===== config.mk =====
export PLATFORM = asap7
export DESIGN_NAME = muldiv_sequencer
export DESIGN_NICKNAME = d
export VERILOG_FILES = /design/src/rtl/muldiv_sequencer.sv
export SDC_FILE = /design/constraint.sdc
export NUM_CORES = 1
export LEC_CHECK = 0
export BUFFER_PORTS_ARGS = -buffer_cell BUFx2_ASAP7_75t_R
export CORE_ASPECT_RATIO = 1.2
export CORE_MARGIN = 1
export CORE_UTILIZATION = 48
export CORNER = BC
export DETAILED_ROUTE_END_ITERATION = 7
export PLACE_DENSITY_LB_ADDON = 0.15
export SYNTH_ARGS = -nofsm -noshare
export SYNTH_HDL_FRONTEND = slang
export SYNTH_SLANG_ARGS = --single-unit

===== constraint.sdc =====
# times in ps, capacitances in fF
create_clock -name CLK -period 460 [get_ports CLK]
set_clock_uncertainty 15 [all_clocks]
set_input_delay 0 -clock CLK [delete_from_list [all_inputs] [get_ports CLK]]
set_output_delay 0 -clock CLK [all_outputs]
set_load 2 [all_outputs]

===== src/rtl/muldiv_sequencer.sv =====
// Iterative 32-bit multiply/divide sequencer.
// Shift-add multiply and restoring divide, one radix-2 step per clock. Every
// operation takes a fixed 33 edges from acceptance to the DONE pulse.
//
// state | meaning
// ------+--------------------------------------------------------------
// IDLE  | waiting for START with a valid SELECT code
// CALC  | 32 radix-2 iterations, one per edge
// FIX   | sign correction, RESULT write, DONE pulse
module muldiv_sequencer (
    input  logic        CLK,
    input  logic        RESET,
    input  logic        START,
    input  logic [4:0]  SELECT,
    input  logic [31:0] DATA1,
    input  logic [31:0] DATA2,
    input  logic        ABORT,
    output logic        BUSY,
    output logic        DONE,
    output logic [31:0] RESULT
);

    typedef enum logic [1:0] {IDLE, CALC, FIX} state_t;

    state_t      state_q, state_d;
    logic [5:0]  cnt_q, cnt_d;
    logic [31:0] opa_q, opa_d;        // multiplicand, or divisor magnitude
    logic [31:0] hi_q, hi_d;          // product high half, or partial remainder
    logic [31:0] lo_q, lo_d;          // multiplier / product low half, or dividend / quotient
    logic        is_div_q, is_div_d;
    logic [1:0]  var_q, var_d;        // SELECT[3:2]: variant within mul or div group
    logic        neg_q, neg_d;        // product or quotient must be negated
    logic        neg_rem_q, neg_rem_d;
    logic        div_zero_q, div_zero_d;
    logic [31:0] result_q, result_d;
    logic        done_q, done_d;

    // Operand decode for the request presented in IDLE.
    logic        sel_valid, sel_div, a_signed, b_signed, a_neg, b_neg;
    logic [1:0]  sel_var;
    logic [31:0] mag_a, mag_b;

    assign sel_valid = (SELECT[1:0] == 2'b01);
    assign sel_div   = SELECT[4];
    assign sel_var   = SELECT[3:2];
    assign a_signed  = sel_div ? ~SELECT[2] : SELECT[2];
    assign b_signed  = sel_div ? ~SELECT[2] : (sel_var == 2'b01);
    assign a_neg     = a_signed & DATA1[31];
    assign b_neg     = b_signed & DATA2[31];
    assign mag_a     = a_neg ? (32'd0 - DATA1) : DATA1;
    assign mag_b     = b_neg ? (32'd0 - DATA2) : DATA2;

    // One iteration step of each algorithm.
    logic [32:0] mul_sum;
    logic [32:0] div_shl;
    logic [31:0] div_diff;
    logic        div_ge;

    assign mul_sum  = {1'b0, hi_q} + (lo_q[0] ? {1'b0, opa_q} : 33'd0);
    assign div_shl  = {hi_q, lo_q[31]};
    assign div_ge   = (div_shl >= {1'b0, opa_q});
    // The remainder stays below the divisor, so 32 bits of difference suffice.
    assign div_diff = div_shl[31:0] - opa_q;

    // Final sign correction applied in FIX.
    logic [63:0] prod_fix;
    logic [31:0] quo_fix, rem_fix, final_res;

    assign prod_fix = neg_q ? (64'd0 - {hi_q, lo_q}) : {hi_q, lo_q};
    assign quo_fix  = div_zero_q ? 32'hFFFF_FFFF : (neg_q ? (32'd0 - lo_q) : lo_q);
    assign rem_fix  = neg_rem_q ? (32'd0 - hi_q) : hi_q;
    assign final_res = is_div_q ? (var_q[1] ? rem_fix : quo_fix)
                                : ((var_q == 2'b00) ? prod_fix[31:0] : prod_fix[63:32]);

    // Next-state and datapath update.
    always_comb begin
        state_d    = state_q;
        cnt_d      = cnt_q;
        opa_d      = opa_q;
        hi_d       = hi_q;
        lo_d       = lo_q;
        is_div_d   = is_div_q;
        var_d      = var_q;
        neg_d      = neg_q;
        neg_rem_d  = neg_rem_q;
        div_zero_d = div_zero_q;
        result_d   = result_q;
        done_d     = 1'b0;

        case (state_q)
            IDLE: begin
                if (START && sel_valid && !ABORT) begin
                    state_d    = CALC;
                    cnt_d      = 6'd0;
                    opa_d      = sel_div ? mag_b : mag_a;
                    lo_d       = sel_div ? mag_a : mag_b;
                    hi_d       = 32'd0;
                    is_div_d   = sel_div;
                    var_d      = sel_var;
                    neg_d      = a_neg ^ b_neg;
                    neg_rem_d  = a_neg;
                    div_zero_d = (DATA2 == 32'd0);
                end
            end
            CALC: begin
                if (ABORT) begin
                    state_d = IDLE;
                end else begin
                    if (is_div_q) begin
                        hi_d = div_ge ? div_diff : div_shl[31:0];
                        lo_d = {lo_q[30:0], div_ge};
                    end else begin
                        hi_d = mul_sum[32:1];
                        lo_d = {mul_sum[0], lo_q[31:1]};
                    end
                    if (cnt_q < 6'd32) begin
                        cnt_d = cnt_q + 6'd1;
                    end
                    if (cnt_q == 6'd31) begin
                        state_d = FIX;
                    end
                end
            end
            FIX: begin
                state_d = IDLE;
                if (!ABORT) begin
                    result_d = final_res;
                    done_d   = 1'b1;
                end
            end
            default: state_d = IDLE;
        endcase
    end

    // State and datapath registers, cleared asynchronously.
    always_ff @(posedge CLK or posedge RESET) begin
        if (RESET) begin
            state_q    <= IDLE;
            cnt_q      <= 6'd0;
            opa_q      <= 32'd0;
            hi_q       <= 32'd0;
            lo_q       <= 32'd0;
            is_div_q   <= 1'b0;
            var_q      <= 2'b00;
            neg_q      <= 1'b0;
            neg_rem_q  <= 1'b0;
            div_zero_q <= 1'b0;
            result_q   <= 32'd0;
            done_q     <= 1'b0;
        end else begin
            state_q    <= state_d;
            cnt_q      <= cnt_d;
            opa_q      <= opa_d;
            hi_q       <= hi_d;
            lo_q       <= lo_d;
            is_div_q   <= is_div_d;
            var_q      <= var_d;
            neg_q      <= neg_d;
            neg_rem_q  <= neg_rem_d;
            div_zero_q <= div_zero_d;
            result_q   <= result_d;
            done_q     <= done_d;
        end
    end

    assign BUSY   = (state_q != IDLE);
    assign DONE   = done_q;
    assign RESULT = result_q;

endmodule


==> results of run 1 <==
## sequential cells by signal, summed over array words and instances, names as in the netlist, 2 cells and up
| signal | count |
|---|---|
| RESULT | 32 |
| lo_q | 32 |
| opa_q | 32 |
| state_q | 2 |
| var_q | 2 |
| cnt_q | 6 |
| hi_q | 32 |
## placed cells by master (no fill, tap or decap), drive strengths merged, types with 82 or more instances in the layout
cell type	Yosys	routed
INV	150	158
OR3	87	87
TIEHI	1	143
AND2	162	162
OA21	148	148
NOR2	97	97
DFFASRHQN	143	143
BUF	185	452
AND3	82	82
XNOR2	223	223
NAND2	132	132
AO21	236	236
## where the power goes
group	switching (W)	total, W	internal [W]
Sequential	0.000270	0.000837	0.000567
Combinational	0.00170	0.00358	0.00189
Clock	0.000261	0.000636	0.000375
## per-stage QoR
step | cells | instance area [um2] | setup slack [ps] | total power (W)
finish | 2826 | 307.9 | 62.77 | 0.005058
global route | 2826 | 307.9 | 55.05 | 0.005174
CTS | 2826 | 307.9 | 69.21 | 0.005006
detailed placement | 2538 | 281.2 | 73.98 | 0.004285
global placement | 2538 | 281.2 | 76.74 | 0.004271
floorplan | 2356 | 274.5 | 2.306 | 0.003837
## layer usage
layer  up-vias  global-route usage [%]  part of all wire, %
M7           -                       0                    0
M6           0                       0                    0
M5           0                   3.464                  3.0
M4         172                   2.932                   10
M3        1730                   32.73                   52
M2       13320                   32.65                   35
M1        8509                       -                    -
## worst register-to-register path: cells and delay by family, from the launching register on
kind	cells	stage delay, ps
buffers and inverters	3	130
AND/OR/NAND/NOR	2	34
flip-flops	1	55
XOR/XNOR	1	26
AO/OA/AOI/OAI	6	122
## cells by family (layout without fill, tap and decap cells)
family / after synthesis / in the layout / synth area share [%]
AOI/OAI and AO/OA: 731 / 731 / 30.69
and+or+nand+nor: 700 / 700 / 23.67
buffers and inverters: 335 / 615 / 7.473
xor gates and xnor gates: 278 / 278 / 16.62
DFF: 143 / 143 / 20.21
adders and majority gates: 26 / 26 / 1.326
other: 1 / 143 / 0.01630
## worst min path at each step
stage                    from               endpoint  slack (ps)  cells past startpoint
finish              DATA1[15]  opa_q[15]$_DFFE_PP0P_        -0.7                      6
global route        DATA1[15]  opa_q[15]$_DFFE_PP0P_         0.5                      6
CTS                 DATA2[12]   lo_q[12]$_DFFE_PP0P_         0.2                      6
detailed placement      RESET  RESULT[5]$_DFFE_PP0P_           3                      2
global placement        RESET  RESULT[5]$_DFFE_PP0P_           4                      2
floorplan           SELECT[2]   var_q[0]$_DFFE_PP0P_         -10                      1
## cell type report
type / instances / area (um2)
fill: 2989 / 244.8
multi-input combinational: 1735 / 194.0
sequential: 143 / 54.21
timing repair buffer: 433 / 33.24
inverter: 150 / 6.605
tie: 143 / 6.255
clock buffer: 19 / 5.613
tap: 190 / 5.540
clock inverter: 13 / 2.420
==> impl_metrics.json, run 1 <==
{
  "status": "finished, violations left",
  "violations": "hold timing",
  "port_buffers": 106,
  "p_leak_nw": 200.9,
  "avgSynthCellArea_um2": 0.1212,
  "hold_class": "in2reg",
  "holdWs_ps": -0.6888,
  "hpwl_um": 6479,
  "detail_route.wl_per_cell_um": 2.932,
  "startpoint": "lo_q[0]$_DFFE_PP0P_",
  "path_depth": 12,
  "synthArstFlopShare_pct": 100.0,
  "post_cts_resized": 0,
  "grt_setup_unrepaired": "no",
  "cts-htree-levels": 4,
  "dr_wl_m4_um": 842,
  "r2r-end": "hi_q[28]$_DFFE_PP0P_",
  "yosys_warnings": 1,
  "max_slew_margin_pct": 45.70,
  "critPathSlowestCell": "DFFASRHQNx1",
  "finish.utilization_pct": 55.71,
  "coreArea_um2": 552.7,
  "io_pins": 107,
  "grt_overflow": 0,
  "final_period_minus_worst_setup_slack_ps": 397.2,
  "netlist_instances": 2214,
  "drc": 0,
  "synth_top_area_cell": "DFFASRHQNx1",
  "cts_setup_buffers": 0,
  "fin_crit_sh_pct": 86.36,
  "vias_per_cell": 8.396,
  "ys_types": 39,
  "drive_above_1_share_pct": 47.15,
  "floorplan.initialDensity_pct": 48.54,
  "drv_slew": 0,
  "ir_drop_mv": 5.620,
  "max_cap_violations": 0,
  "grt_max_degree": 61,
  "dr_wl_m3_um": 4332,
  "setup-violations-final": 0,
  "cp_slowest_stage_delay_ps": 55,
  "grt_pass1_vias": 20480,
  "finalSetupTns_ps": 0,
  "cts_hold_buf": 256,
  "cp_data_arrival_time_ps": 427,
  "drtAntennaViolNets": 0,
  "worstPathCellList": "BUFx24, INVx1, BUFx3, AND3x1, AO21x1, AO221x1, AO221x1, AO21x1, XNOR2x2, NAND2x1, OA31x2, AO32x1",
  "cp-end-kind": "register",
  "nets": 2698,
  "crit_buf_inv": 3,
  "critical_path_required_ps": 490,
  "antenna_cells": 0,
  "cp_top_family": "compound AO/OA/AOI/OAI gates",
  "clockBufferDepth": 2,
  "r2r_setup_slack_ps": 63,
  "die-area_um2": 657.8,
  "synth_common_cells": "236 x AO21x1, 223 x XNOR2x2, 185 x BUFx2, 162 x AND2x2, 150 x INVx1",
  "synth_seq_cells": 143,
  "area_growth_pct": 14.76,
  "synth-main-ff-cell": "DFFASRHQNx1",
  "crit_end": "hi_q[28]$_DFFE_PP0P_",
  "cp-start-kind": "register",
  "synth.area.top_cells": "DFFASRHQNx1 20%, XNOR2x2 13%, AO21x1 7.7%, OA21x2 5.6%, AND2x2 5.3%",
  "r2r-start": "lo_q[0]$_DFFE_PP0P_",
  "r2r_cells": 12,
  "clkSinkCount": 143,
  "grt_pass1_wl_um": 12060,
  "synth.yosys.seq_area_share_pct": 20.21,
  "die_width_um": 23.58,
  "grt_usage_pct": 14.85,
  "tightestPinTransition_ps": 173.8,
  "cp_max_fo": 60,
  "path_class": "reg2reg",
  "cts_tree": "done",
  "fmax_mhz": 2517,
  "synth_area_um2": 268.3,
  "die_h_um": 27.90,
  "rows": 95,
  "gp_congestion": 0.6369,
  "synth.top_cell.area_share_pct": 20.21,
  "vias": 23730,
  "drt-m2-wl_um": 2862,
  "firstDrtPassIters": 4,
  "cts_root_buf": "BUFx8",
  "finalHoldViolations": 1,
  "clock_latency_ps": 68,
  "clk_pin_slew_ps": 10,
  "drt_iter0_markers": 701,
  "cts-buffers-inserted": 17,
  "synth.most_common_cell": "AO21x1",
  "drt_wl_total_um": 8287,
  "cellPowerDensity_nw_per_um2": 16430
}
Note: power is estimated with default switching activity, not from simulation.
==> run 2: changes to the inputs <==
CELL_PAD_IN_SITES_DETAIL_PLACEMENT = 1   (was not set)
CELL_PAD_IN_SITES_GLOBAL_PLACEMENT = 1   (was not set)
CORE_UTILIZATION = 45   (was 48)
==> run 2 against run 1 <==
The run now ends clean. Non-clock buffer count rose by 2. Global-route usage rose by 0.98 points. Critical path depth fell by 1. Register-to-register slack got worse by 29 ps. Critical endpoint unchanged. Largest power group unchanged.
==> impl_metrics.json, run 2 (synthesis results as in run 1) <==
{
  "fin_crit_sh_pct": 92.73,
  "drt_iter0_markers": 649,
  "max_slew_margin_pct": 16.91,
  "gp_congestion": 0.6107,
  "clkSinkCount": 143,
  "cts-htree-levels": 4,
  "rows": 98,
  "vias_per_cell": 8.478,
  "highest-signal-layer": "M5",
  "cts_root_buf": "BUFx8",
  "die_width_um": 24.29,
  "firstDrtPassIters": 4,
  "antenna_cells": 0,
  "tightestPinTransition_ps": 265.9,
  "final_common_cell": "BUFx2",
  "dr_wl_m4_um": 851,
  "status": "finished, final reports clean",
  "drtAntennaViolNets": 0,
  "cellPowerDensity_nw_per_um2": 16570,
  "max_cap_violations": 0,
  "area_growth_pct": 15.13,
  "path_class": "reg2reg",
  "clk_pin_slew_ps": 12,
  "p_int_w": 0.002828,
  "fill_cells": 4264,
  "final_period_minus_worst_setup_slack_ps": 426.6,
  "cp_data_arrival_time_ps": 458,
  "grt_usage_pct": 15.83,
  "worstPathCellList": "BUFx6f, NOR2x1, XNOR2x2, AO32x1, OA211x2, AO221x1, AO21x1, XNOR2x2, NAND2x1, OA31x2, AO32x1",
  "switching_share_pct": 44.73,
  "clkPwrFrac_pct": 12.7,
  "dr_wl_m3_um": 4987,
  "post_cts_resized": 0,
  "port_buffers": 106,
  "detail_route.wl_per_cell_um": 3.291,
  "nets": 2700,
  "hold_class": "in2reg",
  "power.sequential.fraction_pct": 16.6,
  "setup-violations-final": 0,
  "vias": 24030,
  "cp_max_fo": 47,
  "finalSetupTns_ps": 0,
  "cts-buffers-inserted": 17,
  "io_pins": 107,
  "dp_cells": 2545,
  "grt_pass1_wl_um": 13390,
  "instances_no_fill": 2834,
  "critPathSlowestCell": "DFFASRHQNx1",
  "r2r-start": "lo_q[0]$_DFFE_PP0P_",
  "cts_tree": "done",
  "cts_setup_buffers": 0,
  "min_from": "DATA1[19]",
  "die-area_um2": 698.2,
  "critical_path_required_ps": 491,
  "drt-m2-wl_um": 3165,
  "power_frac_comb_pct": 70.7,
  "power_w": 0.005118,
  "finalHoldViolations": 0,
  "cts_hold_buf": 257,
  "mostFrequentLayoutCells": "363 x BUFx2, 236 x AO21x1, 223 x XNOR2x2",
  "clock_latency_ps": 66,
  "floorplan.initialDensity_pct": 45.57,
  "fmax_mhz": 2344,
  "cp_slowest_stage_delay_ps": 71,
  "grt_setup_unrepaired": "no",
  "cp_top_family": "compound AO/OA/AOI/OAI gates",
  "drive_above_1_share_pct": 47.19,
  "power.switching_w": 0.002289,
  "hpwl_um": 6914,
  "drv_slew": 0,
  "crit_buf_inv": 1,
  "startpoint": "lo_q[0]$_DFFE_PP0P_",
  "die_h_um": 28.75,
  "drt_wl_total_um": 9326,
  "p_leak_nw": 200.8,
  "clockBufferDepth": 2,
  "cp-end-kind": "register",
  "grt_pass1_vias": 21560,
  "ir_drop_mv": 4.108,
  "grt_max_degree": 96,
  "cp-start-kind": "register",
  "grt_overflow": 0,
  "coreArea_um2": 588.7,
  "drc": 0
}
[run 2: final timing paths]
check                                         to  slack [ps]  cells after the start
max                         hi_q[28]$_DFFE_PP0P_          33                     11
min                         lo_q[19]$_DFFE_PP0P_           4                      6
max reg2reg                 hi_q[28]$_DFFE_PP0P_          33                     11
min reg2reg                RESULT[5]$_DFFE_PP0P_          24                      1
max in group asynchronous    lo_q[8]$_DFFE_PP0P_         304                      8
min in group asynchronous   lo_q[21]$_DFFE_PP0P_           9                      8
[run 2: cell type report]
type	count	area, um2	area share, %
Multi-Input combinational cell	1735	194.0	62.80
Clock buffer	17	5.307	1.718
Sequential cell	143	54.21	17.55
Timing Repair Buffer	435	33.23	10.76
Clock inverter	15	3.572	1.157
Tap cell	196	5.715	1.850
Inverter	150	6.605	2.138
Tie cell	143	6.255	2.025
[run 2: metal layers]
layer	vias to the layer above	global-route usage, %
M1	8513	-
M3	1645	35.43
M2	13690	33.53
M5	0	3.991
M4	174	3.548
M7	-	0
M6	0	0
[run 2: tightest hold or removal path, cell delays in order]
cell and delay (ps):
BUFx2 10, BUFx2 14, BUFx2 14, XNOR2x2 19, AO21x1 19, AO221x1 19
[run 2: power groups by stage]
stage / combinational [W] / clock [W] / sequential (W)
after detailed placement: 0.00347 / 0 / 0.000852
after floorplan: 0.00317 / 0 / 0.000669
final: 0.00362 / 0.000649 / 0.000849
after global routing: 0.00371 / 0.000671 / 0.000858
after CTS: 0.00356 / 0.000653 / 0.000844
after global placement: 0.00344 / 0 / 0.000847
[run 2: metrics by stage]
step / hold slack (ps) / worst slack [ps] / area [um2] / utilization (%)
global placement: 8.927 / 67.69 / 281.2 / 47.78
finish: 3.856 / 33.42 / 308.9 / 52.47
CTS: 0.08558 / 58.79 / 308.9 / 52.47
global route: 2.236 / 42.98 / 308.9 / 52.47
floorplan: -10.12 / 2.306 / 274.5 / -
detailed placement: 8.748 / 64.31 / 281.2 / 47.78
==> run 3: changes to the inputs <==
CORE_UTILIZATION = 48   (was 45)
clock period = 430 ps   (was 460 ps; I/O delays follow)
==> run 3 against run 2 <==
Non-clock buffer count increased by 10. Hold slack gained 0.62 ps. Sequential power decreased by 0.9%. Critical endpoint is now hi_q[27]$_DFFE_PP0P_. Largest power group unchanged. Highest routed layer unchanged.
==> impl_metrics.json, run 3 (synthesis results as in run 1) <==
{
  "status": "finished, final reports clean",
  "fin_ws_ps": 19.15,
  "die_width_um": 23.58,
  "cts_tree": "done",
  "cp_data_arrival_time_ps": 443,
  "hpwl_um": 6871,
  "grt_pass1_wl_um": 13660,
  "finalHoldViolations": 0,
  "antenna_cells": 0,
  "dr_wl_m4_um": 993,
  "drive_above_1_share_pct": 47.39,
  "fin_crit_sh_pct": 95.55,
  "drt_iter0_markers": 643,
  "setup-violations-final": 0,
  "ir_drop_mv": 6.460,
  "post_cts_resized": 0,
  "finalSetupTns_ps": 0,
  "r2r_cells": 11,
  "dp_cells": 2543,
  "grt_max_degree": 96,
  "clkSinkCount": 143,
  "gp_congestion": 0.6249,
  "firstDrtPassIters": 5,
  "multiInputGateArea_um2": 194.0,
  "cts-htree-levels": 4,
  "die_h_um": 27.90,
  "clock_latency_ps": 64,
  "mostFrequentLayoutCells": "370 x BUFx2, 236 x AO21x1, 223 x XNOR2x2",
  "port_buffers": 106,
  "max_slew_margin_pct": 15.95,
  "fill_cells": 4166,
  "area_growth_pct": 15.15,
  "fmax_mhz": 2434,
  "die-area_um2": 657.8,
  "detail_route.wl_per_cell_um": 3.330,
  "vias": 24430,
  "tightestPinTransition_ps": 269.0,
  "drc": 0,
  "drtAntennaViolNets": 0,
  "grt_usage_pct": 17.09,
  "dr_wl_m3_um": 4855,
  "fin_area_um2": 308.9,
  "worstPathCellList": "BUFx6f, BUFx6f, OR4x1, OA21x2, AO21x1, AO21x1, OA21x2, OAI21x1, AO221x1, XOR2x2, AO221x1",
  "io_pins": 107,
  "pre_cts_slack_ps": 47.85,
  "path_class": "reg2reg",
  "coreArea_um2": 552.7,
  "clockBufferDepth": 2,
  "floorplan.initialDensity_pct": 48.54,
  "final_common_cell": "BUFx2",
  "holdWs_ps": 4.473,
  "grt_pass1_vias": 21960,
  "grt_setup_unrepaired": "no",
  "drv_slew": 0,
  "cellPowerDensity_nw_per_um2": 17740,
  "seq_area_um2": 54.21,
  "cts_root_buf": "BUFx8",
  "hold_class": "in2async",
  "cp-end-kind": "register",
  "max_cap_violations": 0,
  "dpl-instance-area_um2": 281.5,
  "cp_max_fo": 48,
  "cp-start-kind": "register",
  "grt_overflow": 0,
  "drt_wl_total_um": 9450,
  "instances_no_fill": 2838,
  "critPathSlowestCell": "DFFASRHQNx1",
  "rows": 95,
  "nets": 2710,
  "final_period_minus_worst_setup_slack_ps": 410.9,
  "p_leak_nw": 201.7,
  "cts-buffers-inserted": 17,
  "critical_path_required_ps": 462,
  "drt-m2-wl_um": 3134,
  "vias_per_cell": 8.609,
  "cp_slowest_stage_delay_ps": 58,
  "clk_pin_slew_ps": 11
}
## run 3: metal layers
| metal | vias to the layer above | GRT usage [%] | share of wire (%) |
|---|---|---|---|
| M2 | 13800 | 35.92 | 33 |
| M1 | 8533 | - | - |
| M7 | - | 0 | 0 |
| M6 | 0 | 0 | 0 |
| M4 | 228 | 4.186 | 11 |
| M5 | 0 | 6.011 | 4.9 |
| M3 | 1871 | 36.88 | 51 |
## run 3: path summary, 6_finish.rpt
path,from,to,slack [ps]
max reg2reg,lo_q[0]$_DFFE_PP0P_,hi_q[27]$_DFFE_PP0P_,19
max in group asynchronous,RESET,var_q[1]$_DFFE_PP0P_,276
min reg2reg,RESULT[9]$_DFFE_PP0P_,RESULT[9]$_DFFE_PP0P_,24
min,RESET,hi_q[25]$_DFFE_PP0P_,4
min in group CLK,DATA1[19],opa_q[19]$_DFFE_PP0P_,6
max,lo_q[0]$_DFFE_PP0P_,hi_q[27]$_DFFE_PP0P_,19
## run 3: where the power goes
part | switching [W] | internal (W)
Combinational | 0.00193 | 0.00203
Sequential | 0.000234 | 0.000607
Clock | 0.000280 | 0.000400
## run 3: repair_timing
item,in CTS,in global routing
hold endpoints to repair,147,0
setup buffers,0,0
hold buffers,263,0
## run 3: cell type report
| type | instances | share of cell area, % |
|---|---|---|
| well taps | 190 | 1.793 |
| flip-flops and latches | 143 | 17.55 |
| inverters | 150 | 2.138 |
| multi-input cells | 1735 | 62.79 |
| repair buffers | 445 | 11.03 |
| tie cells | 143 | 2.025 |
| clock inverters | 13 | 0.8590 |
| clock buffers | 19 | 1.817 |
## run 3: stage by stage
| step | total power [W] | utilization, % |
|---|---|---|
| floorplan | 0.004111 | - |
| global placement | 0.004604 | 50.93 |
| detailed placement | 0.004637 | 50.93 |
| CTS | 0.005412 | 55.90 |
| global route | 0.005599 | 55.90 |
| finish | 0.005479 | 55.90 |
## run 3: worst max-delay path, delay by kind of cell (launching register included)
family | cells | cell delay [ps]
compound gates | 7 | 149
xor+xnor | 1 | 26
buf+inv | 2 | 66
flops | 1 | 58
simple gates | 1 | 36
